$ cat config.mk
export PLATFORM = asap7
export DESIGN_NAME = spi_master_param
export DESIGN_NICKNAME = d
export VERILOG_FILES = /design/src/rtl/spi_master_param.sv
export SDC_FILE = /design/constraint.sdc
export NUM_CORES = 1
export LEC_CHECK = 0
export ABC_AREA = 1
export BUFFER_PORTS_ARGS = -buffer_cell BUFx2_ASAP7_75t_R
export CAP_MARGIN = 20
export CORE_MARGIN = 0.5
export CORE_UTILIZATION = 64
export CORNER = TC
export CTS_CLUSTER_DIAMETER = 20
export CTS_CLUSTER_SIZE = 25
export DETAILED_ROUTE_END_ITERATION = 10
export HOLD_SLACK_MARGIN = 8.0
export PLACE_DENSITY_LB_ADDON = 0.1
export RECOVER_POWER = 100
export SYNTH_ARGS = -nofsm -noshare
export SYNTH_HDL_FRONTEND = slang
export SYNTH_SLANG_ARGS = --single-unit
$ cat constraint.sdc
# times in ps, capacitances in fF
create_clock -name clk -period 765 [get_ports clk]
set_input_delay 76.5 -clock clk [delete_from_list [all_inputs] [get_ports clk]]
set_output_delay 76.5 -clock clk [all_outputs]
set_load 0.5 [all_outputs]
$ cat src/rtl/spi_master_param.sv
// spi_master_param: parametrised SPI master (all four modes, MSB/LSB first,
// configurable frame width N and SCLK half-period DIV).
// Optional feature macro: SPIM_LOOPBACK_EN adds a `loopback` input that
// routes the internal MOSI value into the receive path instead of MISO.
`timescale 1ns/1ps

module spi_master_param #(
   parameter int N   = 15,
   parameter int DIV = 25
) (
   input  logic         clk,
   input  logic         clr,
   input  logic         st,
   input  logic [1:0]   mode,
   input  logic         lsb_first,
   input  logic [N-1:0] DI,
   input  logic         MISO,
`ifdef SPIM_LOOPBACK_EN
   input  logic         loopback,
`endif
   output logic         MOSI,
   output logic         SCLK,
   output logic         LOAD,
   output logic         busy,
   output logic         done,
   output logic [N-1:0] DO
);

   localparam int CW = $clog2(DIV + 1);
   localparam int EW = $clog2(2 * N + 1);
   localparam logic [CW-1:0] C_RELOAD = CW'(DIV - 1);
   localparam logic [EW-1:0] C_LAST   = EW'(2 * N - 1);

   typedef enum logic [1:0] {
      S_IDLE,
      S_LEAD,
      S_SHIFT,
      S_TRAIL
   } state_t;

   state_t         r_state;
   state_t         w_state_nxt;

   logic [CW-1:0]  r_cnt;
   logic [EW-1:0]  r_edge;
   logic [N-1:0]   r_tx;
   logic [N-1:0]   r_rx;
   logic [N-1:0]   r_do;
   logic           r_cpol;
   logic           r_cpha;
   logic           r_lsb;
   logic           r_sclk;
   logic           r_mosi;
   logic           r_load;
   logic           r_busy;
   logic           r_done;

   logic           w_cnt_zero;
   logic           w_start;
   logic           w_edge;
   logic           w_finish;
   logic           w_lead;
   logic           w_first;
   logic           w_sample;
   logic           w_drive;
   logic           w_tx_cur;
   logic           w_tx_nxt;
   logic [N-1:0]   w_tx_shift;
   logic           w_di_first;
   logic           w_rx_bit;
   logic [N-1:0]   w_rx_shift;

   assign w_cnt_zero = (r_cnt == '0);

   // The edge about to be produced is number r_edge+1; odd numbers are leading.
   assign w_lead   = ~r_edge[0];
   assign w_first  = (r_edge == '0);
   assign w_sample = w_edge & (r_cpha ? ~w_lead : w_lead);
   assign w_drive  = w_edge & (r_cpha ? w_lead : ~w_lead);

   // Bit currently at the head of the tx register and the one behind it.
   assign w_tx_cur   = r_lsb ? r_tx[0] : r_tx[N-1];
   assign w_tx_nxt   = r_lsb ? r_tx[1] : r_tx[N-2];
   assign w_tx_shift = r_lsb ? {1'b0, r_tx[N-1:1]} : {r_tx[N-2:0], 1'b0};
   assign w_di_first = lsb_first ? DI[0] : DI[N-1];

`ifdef SPIM_LOOPBACK_EN
   assign w_rx_bit = loopback ? r_mosi : MISO;
`else
   assign w_rx_bit = MISO;
`endif

   // MSB-first fills from bit 0 upward; LSB-first fills from the top down.
   assign w_rx_shift = r_lsb ? {w_rx_bit, r_rx[N-1:1]} : {r_rx[N-2:0], w_rx_bit};

   // State register.
   always_ff @(posedge clk or posedge clr) begin
      if (clr) r_state <= S_IDLE;
      else     r_state <= w_state_nxt;
   end

   // Next-state logic and per-cycle control strobes.
   always_comb begin
      w_state_nxt = r_state;
      w_start     = 1'b0;
      w_edge      = 1'b0;
      w_finish    = 1'b0;
      case (r_state)
         S_IDLE: begin
            if (st) begin
               w_start     = 1'b1;
               w_state_nxt = S_LEAD;
            end
         end
         S_LEAD: begin
            if (w_cnt_zero) begin
               w_edge      = 1'b1;
               w_state_nxt = S_SHIFT;
            end
         end
         S_SHIFT: begin
            if (w_cnt_zero) begin
               w_edge = 1'b1;
               if (r_edge == C_LAST) w_state_nxt = S_TRAIL;
            end
         end
         S_TRAIL: begin
            if (w_cnt_zero) begin
               w_finish    = 1'b1;
               w_state_nxt = S_IDLE;
            end
         end
         default: w_state_nxt = S_IDLE;
      endcase
   end

   // Half-period timer: reloaded at frame start and at every SCLK edge, holds at zero.
   always_ff @(posedge clk or posedge clr) begin
      if (clr)                                       r_cnt <= '0;
      else if (w_start || w_edge)                    r_cnt <= C_RELOAD;
      else if ((r_state != S_IDLE) && !w_cnt_zero)   r_cnt <= r_cnt - CW'(1);
   end

   // SCLK edge counter.
   always_ff @(posedge clk or posedge clr) begin
      if (clr)          r_edge <= '0;
      else if (w_start) r_edge <= '0;
      else if (w_edge)  r_edge <= r_edge + EW'(1);
   end

   // Per-frame configuration captured at start.
   always_ff @(posedge clk or posedge clr) begin
      if (clr) begin
         r_cpol <= 1'b0;
         r_cpha <= 1'b0;
         r_lsb  <= 1'b0;
      end else if (w_start) begin
         r_cpol <= mode[1];
         r_cpha <= mode[0];
         r_lsb  <= lsb_first;
      end
   end

   // Transmit and receive shift registers (data only, no reset needed).
   always_ff @(posedge clk) begin
      if (w_start) begin
         r_tx <= DI;
         r_rx <= '0;
      end else begin
         if (w_drive && !(r_cpha && w_first)) r_tx <= w_tx_shift;
         if (w_sample)                        r_rx <= w_rx_shift;
      end
   end

   // MOSI: first bit at LOAD fall for CPHA=0, at the first edge for CPHA=1.
   always_ff @(posedge clk or posedge clr) begin
      if (clr)           r_mosi <= 1'b0;
      else if (w_start)  r_mosi <= mode[0] ? 1'b0 : w_di_first;
      else if (w_finish) r_mosi <= 1'b0;
      else if (w_drive)  r_mosi <= (r_cpha && w_first) ? w_tx_cur : w_tx_nxt;
   end

   // SCLK idles at the latched CPOL and toggles on every edge strobe.
   always_ff @(posedge clk or posedge clr) begin
      if (clr)          r_sclk <= 1'b0;
      else if (w_start) r_sclk <= mode[1];
      else if (w_edge)  r_sclk <= ~r_sclk;
   end

   // Handshake outputs and received-word register.
   always_ff @(posedge clk or posedge clr) begin
      if (clr) begin
         r_load <= 1'b1;
         r_busy <= 1'b0;
         r_done <= 1'b0;
         r_do   <= '0;
      end else begin
         r_done <= w_finish;
         if (w_start) begin
            r_load <= 1'b0;
            r_busy <= 1'b1;
         end else if (w_finish) begin
            r_load <= 1'b1;
            r_busy <= 1'b0;
            r_do   <= r_rx;
         end
      end
   end

   assign MOSI = r_mosi;
   assign SCLK = r_sclk;
   assign LOAD = r_load;
   assign busy = r_busy;
   assign done = r_done;
   assign DO   = r_do;

endmodule

==> flow_metrics.env, run 1 <==
export IMPL_hold_buffers=0
export IMPL_r2r_slack_ps=317
export IMPL_power_density_nw_per_um2=8920
export IMPL_synth_cell_types=29
export IMPL_yosysWarnings=1
export IMPL_rsz0062_at_grt="false"
export IMPL_numCtsBuffers=9
export IMPL_fin_cells=609
export IMPL_grt_usage=0.101
export IMPL_drc_errors=0
export IMPL_num_rows=35
export IMPL_grt_first_pass_wirelength_um=1490
export IMPL_crit_path_start_kind="flip-flop"
export IMPL_finalCriticalPeriod_ps=448
export IMPL_worst_r2r_cell_count=7
export IMPL_fill_cells=510
export IMPL_utilization=0.712
export IMPL_ant_nets=0
export IMPL_htree_num_levels=3
export IMPL_syn_area_um2=57.8
export IMPL_grt_pass1_vias=3559
export IMPL_netlist_top_cell_by_area="DFFASRHQNx1"
export IMPL_r2r_start="r_state[0]"
export IMPL_die_w_um=10.5
export IMPL_cp_data_required_time_ps=822
export IMPL_use_m3=0.202
export IMPL_cts_reportedPaths_clkPinSlew_ps=33
export IMPL_syn_avg_cell_area_um2=0.123
export IMPL_drive_gt1_frac=0.213
export IMPL_synth_seq_cells=64
export IMPL_die_h_um=10.5
export IMPL_synth_area_top_cells="DFFASRHQNx1, DFFHQNx1, NAND2x1, NOR2x1, AO21x1"
export IMPL_worst_setup_path_type="flip-flop to flip-flop"
export IMPL_setup_tns_ps=0
export IMPL_crit_arrival_ps=505
export IMPL_fin_nets=556
export IMPL_design_core_area_um2=89.3
export IMPL_cts_resized=0
export IMPL_cts_setup_buffers=0
export IMPL_grt_max_degree=49
export IMPL_gp_congestion=0.521
export IMPL_slew_violations=0
export IMPL_cts_tree="done"
export IMPL_final_hold_viol_count=0
export IMPL_hold_end="r_lsb"
export IMPL_start_util=0.647
export IMPL_power_leakage_nw=48.1
export IMPL_syn_to_final_growth_pct=10.1
export IMPL_post_dp_cell_area_um2=62.2
export IMPL_max_slew_margin_rel=0.186
export IMPL_drv_cap=0
export IMPL_fmax_mhz=2230
export IMPL_yosysSeqAreaShare=0.375
export IMPL_place_hpwl_um=609
export IMPL_num_io_pins=42
export IMPL_grt_use_m2=0.244
export IMPL_period_share=0.585
export IMPL_drtIter0Drc=21
export IMPL_top_usage_layer="M2"
export IMPL_fin_ws_ps=317
export IMPL_wl_per_cell_um=1.37
export IMPL_dr_total_vias=3718
export IMPL_final_area_um2=63.6
export IMPL_clock_skew_ps=6.24
export IMPL_m4_usage=0.0210
export IMPL_status="completed"
export IMPL_cts_buffer_depth=2
export IMPL_regToRegEndpoint="r_tx[13]"
export IMPL_dp_cells=593
export IMPL_netlist_area_leader_share=0.223
export IMPL_tightestPinTransition_ps=260
export IMPL_dp_worst_setup_slack_ps=362
export IMPL_setup_violations=0
export IMPL_syn_inst=469
export IMPL_clock_sinks=64
export IMPL_grt_overflow=0
export IMPL_drt_vias_per_instance=6.11
export IMPL_dr_pass1_iters=3
export IMPL_diodes=0
export IMPL_worst_path_max_fanout=48
export IMPL_cts_root_buf="BUFx2"
export IMPL_min_path_type="input pin to flip-flop"
export IMPL_dieArea_um2=110
export IMPL_whs_path_depth=2
export IMPL_clk_latency_ps=63
export IMPL_endpoint_kind="flip-flop"
export IMPL_ir_drop_v=0.00234
export IMPL_port_buffers=41
export IMPL_routed_wl_um=834
export IMPL_min_from="lsb_first"
-- how the worst max path moves through the flow --
stage                     slack [ps]  startpoint  depth (start not counted)       end
after floorplan                  481   r_edge[3]                          8   r_tx[1]
after global placement           370  r_state[0]                          5   r_tx[9]
after detailed placement         362  r_state[0]                          5  r_tx[10]
final                            317  r_state[0]                          7  r_tx[13]
after CTS                        357  r_state[0]                          5  r_tx[10]
after global routing             302  r_state[0]                          7  r_tx[13]
-- power by group --
part / switching (mW) / internal (mW) / total (mW)
Clock: 0.0365 / 0.0301 / 0.0666
Sequential: 0.0426 / 0.163 / 0.205
Combinational: 0.163 / 0.133 / 0.295
-- flip-flops by register name, indices dropped and copies added (netlist names) --
signal,flops
r_lsb,1
r_edge,5
r_rx,15
SCLK,1
r_cpha,1
r_tx,15
busy,1
LOAD,1
DO,15
r_state,2
r_cnt,5
done,1
MOSI,1
-- layout make-up --
cell class                      count  area (um2)  share of cell area
Tap cell                           70        2.04              0.0321
Clock inverter                      3       0.262             0.00413
Sequential cell                    64        21.6               0.340
Multi-Input combinational cell    302        30.1               0.474
Timing Repair Buffer               44        3.21              0.0505
Tie cell                           34        1.49              0.0234
Clock buffer                       13        1.31              0.0206
Inverter                           79        3.48              0.0548
-- logic make-up (layout without fill, tap and decap cells) --
family                    Yosys count  after routing  synth area share
DFF                                64             64             0.375
and+or+nand+nor                   193            193             0.331
other                               1             34          0.000757
AOI/OAI and AO/OA                 103            103             0.176
xor gates and xnor gates            6              6            0.0169
buffers and inverters             102            139             0.101
-- cells in the mapped netlist --
library cell,n
INVx2,3
XNOR2x2,2
NAND2x2,1
AND2x4,1
INVx1,76
AND2x2,2
NAND3x2,3
NOR2x1,55
TIEHIx1,1
OAI21x1,8
DFFHQNx1,30
AOI21x1,22
BUFx12f,2
AND3x1,37
AO21x1,54
BUFx6f,2
NOR2x2,22
NOR3x1,1
NAND3x1,2
BUFx3,2
OA21x2,19
XOR2x2,3
OR3x1,2
XNOR2x1,1
BUFx4f,2
OR2x2,2
DFFASRHQNx1,34
NAND2x1,65
BUFx2,15
-- placed cells by master, fill, tap and decap left out, types with 3 or more instances in the layout --
cell,instances
AND3x1,37
AO21x1,54
AOI21x1,22
BUFx2,54
DFFASRHQNx1,34
DFFHQNx1,30
INVx1,77
INVx4,3
NAND2x1,65
NAND3x2,3
NOR2x1,57
NOR2x2,20
OA21x2,19
OAI21x1,8
TIEHIx1,34
XOR2x2,3
-- critical path: stages, from the launching register on --
cell	delay, ps
DFFASRHQNx1	84
AND2x2	37
NAND2x1	81
BUFx2	123
NOR2x1	29
AO21x1	30
AOI21x1	19
NOR2x2	17
-- per-layer routing --
layer	part of all wire	routed length (um)	up-vias
M2	0.42	353	1992
M5	0.020	17	0
M7	0	0	-
M4	0.067	56	24
M1	-	-	1547
M6	0	0	0
M3	0.49	407	155
-- stage by stage --
stage | power (mW) | hold slack, ps
after floorplan | 0.481 | 55.9
after global placement | 0.502 | 58.4
after detailed placement | 0.506 | 59.5
after CTS | 0.571 | 33.1
after global routing | 0.592 | 31.0
final | 0.567 | 35.0
(Power assumes the default switching activity.)
==> run 2, diff against run 1 <==
- CORE_UTILIZATION: 64 -> 54
- clock period: 765 -> 370 ps (I/O delays scaled with it)
==> run 2 against run 1 <==
  * Total power up 110%
  * Combinational power increased by 110%
  * Via count grew 1.4%
  * Highest routed layer unchanged
  * Cell count is 2.5% higher
==> flow_metrics.env, run 2 (same netlist as run 1, synthesis figures left out) <==
export IMPL_dr_pass1_iters=3
export IMPL_tightestPinTransition_ps=162
export IMPL_cts_buffer_depth=2
export IMPL_max_slew_margin_rel=0.495
export IMPL_clock_skew_ps=5.35
export IMPL_p_int_uw=677
export IMPL_final_cell_mix="INVx1, NAND2x1, NOR2x1, BUFx2, AO21x1"
export IMPL_dr_total_vias=3769
export IMPL_setup_tns_ps=0
export IMPL_start_util=0.549
export IMPL_htree_num_levels=3
export IMPL_routed_wl_um=881
export IMPL_syn_to_final_growth_pct=10.9
export IMPL_endpoint_kind="flip-flop"
export IMPL_gp_congestion=0.535
export IMPL_slew_violations=0
export IMPL_p_comb_frac=0.526
export IMPL_worst_path_max_fanout=19
export IMPL_ant_nets=0
export IMPL_grt_first_pass_wirelength_um=1550
export IMPL_fmax_mhz=3110
export IMPL_final_common_cell="INVx1"
export IMPL_port_buffers=41
export IMPL_ir_drop_v=0.00615
export IMPL_diodes=0
export IMPL_die_w_um=11.3
export IMPL_dieArea_um2=129
export IMPL_num_io_pins=42
export IMPL_crit_start="r_cnt[0]"
export IMPL_power_density_nw_per_um2=18200
export IMPL_r2r_slack_ps=49
export IMPL_design_core_area_um2=105
export IMPL_worst_setup_path_type="flip-flop to flip-flop"
export IMPL_status="completed"
export IMPL_grt_max_degree=44
export IMPL_sw_frac_of_total=0.420
export IMPL_wl_per_cell_um=1.41
export IMPL_grt_pass1_vias=3570
export IMPL_setup_violations=0
export IMPL_grt_usage=0.0940
export IMPL_regToRegEndpoint="r_tx[4]"
export IMPL_cts_root_buf="BUFx2"
export IMPL_drt_vias_per_instance=6.04
export IMPL_min_path_type="input pin to flip-flop"
export IMPL_worst_r2r_cell_count=8
export IMPL_drtIter0Drc=49
export IMPL_cts_reportedPaths_clkPinSlew_ps=32
export IMPL_power_leakage_nw=48.9
export IMPL_drc_errors=0
export IMPL_finalCriticalPeriod_ps=321
export IMPL_crit_path_start_kind="flip-flop"
export IMPL_cts_resized=0
export IMPL_final_hold_viol_count=0
export IMPL_crit_end="r_tx[4]"
export IMPL_numCtsBuffers=9
export IMPL_switching_power_uw=490
export IMPL_utilization=0.609
export IMPL_drv_cap=0
export IMPL_grt_overflow=0
export IMPL_power_frac_clock=0.119
export IMPL_cp_data_required_time_ps=429
export IMPL_clock_sinks=64
export IMPL_cts_tree="done"
export IMPL_clk_latency_ps=63
export IMPL_r2r_start="r_cnt[0]"
export IMPL_rsz0062_at_grt="false"
export IMPL_crit_arrival_ps=380
export IMPL_num_rows=38
export IMPL_die_h_um=11.3
export IMPL_drive_gt1_frac=0.214
export IMPL_pwr_share_seq=0.356
export IMPL_place_hpwl_um=658
export IMPL_fin_nets=565
export IMPL_period_share=0.868
[run 2: changes by cell type in the layout (fill, tap and decap cells not counted), sizes merged]
cell / previous run / this run
BUF: 57 / 68
INV: 82 / 80
[run 2: power groups by stage]
stage	Clock, mW	Combinational (mW)	Sequential [mW]
3_3_place_gp	0	0.628	0.423
3_5_place_dp	0	0.633	0.424
6_report	0.138	0.613	0.415
4_1_cts	0.141	0.635	0.416
5_1_grt	0.147	0.649	0.422
2_1_floorplan	0	0.586	0.408
[run 2: per-stage QoR]
stage          instance area [um2]  hold WS, ps  setup WS, ps  total power, mW  cells
2_1_floorplan                 59.2         44.9          86.5            0.994    502
3_3_place_gp                  62.9         58.7          77.3             1.05    603
3_5_place_dp                  62.9         58.1          73.3             1.06    603
4_1_cts                       64.7         8.19          65.7             1.19    622
5_1_grt                       64.1         9.31          29.7             1.22    624
6_report                      64.1         14.6          48.8             1.17    624
[run 2: final cells by class]
| class | instances | area, um2 |
|---|---|---|
| well taps | 76 | 2.22 |
| fillers | 589 | 41.2 |
| multi-input cells | 302 | 29.5 |
| clock buffers | 15 | 1.52 |
| inverters | 79 | 3.50 |
| clock inverters | 1 | 0.0729 |
| tie cells | 34 | 1.49 |
| flip-flops and latches | 64 | 21.6 |
| repair buffers | 53 | 4.10 |
[run 2: per-layer routing]
| metal | track usage | up-vias | wire, um |
|---|---|---|---|
| M1 | - | 1566 | - |
| M2 | 0.231 | 2046 | 394 |
| M3 | 0.180 | 124 | 416 |
| M4 | 0.0216 | 33 | 47 |
| M5 | 0.0306 | 0 | 22 |
| M6 | 0 | 0 | 0 |
| M7 | 0 | - | 0 |
[run 2: how the worst min path moves through the flow]
stage / cells past startpoint / end / slack [ps] / startpoint
after floorplan: 1 / r_lsb / 45 / lsb_first
after global routing: 4 / r_tx[0] / 9 / DI[0]
after CTS: 3 / r_cpha / 8 / mode[0]
after global placement: 1 / r_cnt[4] / 59 / r_cnt[4]
final: 4 / r_tx[0] / 15 / DI[0]
after detailed placement: 1 / r_cnt[4] / 58 / r_cnt[4]
[run 2: repair_timing]
item / CTS / global route
setup buffers: 0 / 0
hold buffers: 3 / 2
endpoints found under the hold margin: 7 / 2
[run 2: worst max-delay path, cell delays in order (launching register included)]
cell,delay (ps)
DFFASRHQNx1,93
NAND3x2,37
NOR2x2,16
BUFx2,45
NAND3x1,38
OAI21x1,17
BUFx6f,31
NOR2x1,22
NOR2x2,12
==> run 3, diff against run 2 <==
- CORE_ASPECT_RATIO: default -> 1.75
- RECOVER_POWER: 100 -> 25
==> run 3 against run 2 <==
  * Wire length increased by 5.2%
  * Die area increased by 0.63%
  * Clock skew decreased by 1.1 ps
  * Via count decreased by 0.74%
  * Hold slack got worse by 6.1 ps
  * First-iteration DRC count decreased by 24%
  * Maximum frequency increased by 3.4%
  * Register-to-register slack improved by 11 ps
  * Cell area increased by 2.7%
  * Core utilization increased by 1.8 points
  * Critical path type unchanged
  * Critical endpoint is now r_tx[12]
  * Largest power group unchanged
==> flow_metrics.env, run 3 (same netlist as run 1, synthesis figures left out) <==
export IMPL_gp_congestion=0.542
export IMPL_drt_vias_per_instance=5.80
export IMPL_path_buf_inv=2
export IMPL_total_power_mw=1.23
export IMPL_power_leakage_nw=50.5
export IMPL_multi_input_area_um2=30.3
export IMPL_finalCriticalPeriod_ps=311
export IMPL_setup_violations=0
export IMPL_cts_tree="done"
export IMPL_crit_path_start_kind="flip-flop"
export IMPL_cts_buffer_depth=2
export IMPL_cts_root_buf="BUFx4"
export IMPL_drv_cap=0
export IMPL_path_delay_family="simple AND/OR/NAND/NOR gates"
export IMPL_grt_first_pass_wirelength_um=1580
export IMPL_period_share=0.840
export IMPL_fin_nets=562
export IMPL_hold_buffers=1
export IMPL_slew_violations=0
export IMPL_cts_resized=0
export IMPL_cp_slowest_cell="DFFASRHQNx1"
export IMPL_grt_usage=0.0952
export IMPL_wl_per_cell_um=1.44
export IMPL_status="completed"
export IMPL_grt_max_degree=46
export IMPL_grt_pass1_vias=3664
export IMPL_worstPathCellList="NAND3x2 > NOR2x2 > BUFx3 > NAND3x2 > OAI21x1 > BUFx6f > NOR2x1 > NOR2x1"
export IMPL_worst_setup_path_type="flip-flop to flip-flop"
export IMPL_clk_latency_ps=62
export IMPL_drive_gt1_frac=0.228
export IMPL_crit_arrival_ps=367
export IMPL_slowest_delay_ps=90
export IMPL_syn_to_final_growth_pct=13.9
export IMPL_num_rows=50
export IMPL_final_common_cell="INVx1"
export IMPL_worst_path_max_fanout=19
export IMPL_final_cell_mix="INVx1, NAND2x1, NOR2x1, AO21x1, BUFx2"
export IMPL_clock_sinks=64
export IMPL_drc_errors=0
export IMPL_dr_total_vias=3741
export IMPL_grt_overflow=0
export IMPL_htree_num_levels=3
export IMPL_fill_cells=618
export IMPL_seq_area_um2=21.6
export IMPL_num_io_pins=42
export IMPL_tightestPinTransition_ps=158
export IMPL_final_hold_viol_count=0
export IMPL_die_h_um=14.7
export IMPL_dr_pass1_iters=4
export IMPL_numCtsBuffers=9
export IMPL_start_util=0.550
export IMPL_cts_setup_buffers=0
export IMPL_power_density_nw_per_um2=18700
export IMPL_worst_hold_slack_ps=8.59
export IMPL_cts_reportedPaths_clkPinSlew_ps=21
export IMPL_setup_tns_ps=0
export IMPL_endpoint_kind="flip-flop"
export IMPL_cp_data_required_time_ps=427
export IMPL_ir_drop_v=0.00499
export IMPL_clock_skew_ps=4.23
export IMPL_max_slew_margin_rel=0.505
export IMPL_drtIter0Drc=37
export IMPL_utilization=0.627
export IMPL_diodes=0
export IMPL_port_buffers=41
export IMPL_place_hpwl_um=688
export IMPL_ant_nets=0
export IMPL_design_core_area_um2=105
export IMPL_rsz0062_at_grt="false"
export IMPL_dieArea_um2=129
export IMPL_routed_wl_um=927
export IMPL_min_path_type="input pin to async pin"
export IMPL_fmax_mhz=3220
export IMPL_die_w_um=8.82
[run 3: cell types whose count changed in the layout (fill, tap and decap cells not counted), moves of 2 or more]
| cell | delta |
|---|---|
| NOR2x2 | +9 |
| BUFx10 | +3 |
| BUFx2 | -16 |
| BUFx3 | +3 |
| BUFx4f | -2 |
| INVx4 | +2 |
| NOR2x1 | -9 |
| BUFx4 | +9 |
[run 3: final timing paths]
path | to | slack [ps] | cells after the start | from
setup / recovery | r_tx[12] | 59 | 8 | r_cnt[0]
min in group clk | SCLK | 12 | 3 | mode[1]
hold reg to reg | r_cnt[4] | 57 | 1 | r_cnt[4]
setup reg to reg | r_tx[12] | 59 | 8 | r_cnt[0]
max in group asynchronous | r_lsb | 255 | 3 | clr
hold / removal | r_cnt[2] | 9 | 2 | clr
[run 3: area by class of cell]
class	instances	area share
clock buffers	14	0.0290
clock inverters	2	0.00266
inverters	79	0.0532
multi-input cells	302	0.460
flip-flops and latches	64	0.329
well taps	100	0.0443
tie cells	34	0.0226
repair buffers	50	0.0596
[run 3: metrics by stage]
stage	std cells	instance area, um2	setup slack, ps
2_1_floorplan	502	59.2	86.5
3_3_place_gp	628	63.7	78.2
3_5_place_dp	628	63.7	72.0
4_1_cts	645	65.8	65.8
5_1_grt	645	65.8	52.1
6_report	645	65.8	59.4
[run 3: report_power, final]
part	switching (mW)	internal [mW]
clock network	0.0754	0.100
registers	0.0805	0.337
logic	0.355	0.281
[run 3: per-layer routing]
layer / vias to the layer above / wire length (um) / global-route usage
M7: - / 0 / 0
M3: 148 / 527 / 0.216
M4: 30 / 51 / 0.0218
M2: 2005 / 326 / 0.193
M1: 1558 / - / -
M6: 0 / 0 / 0
M5: 0 / 21 / 0.0286
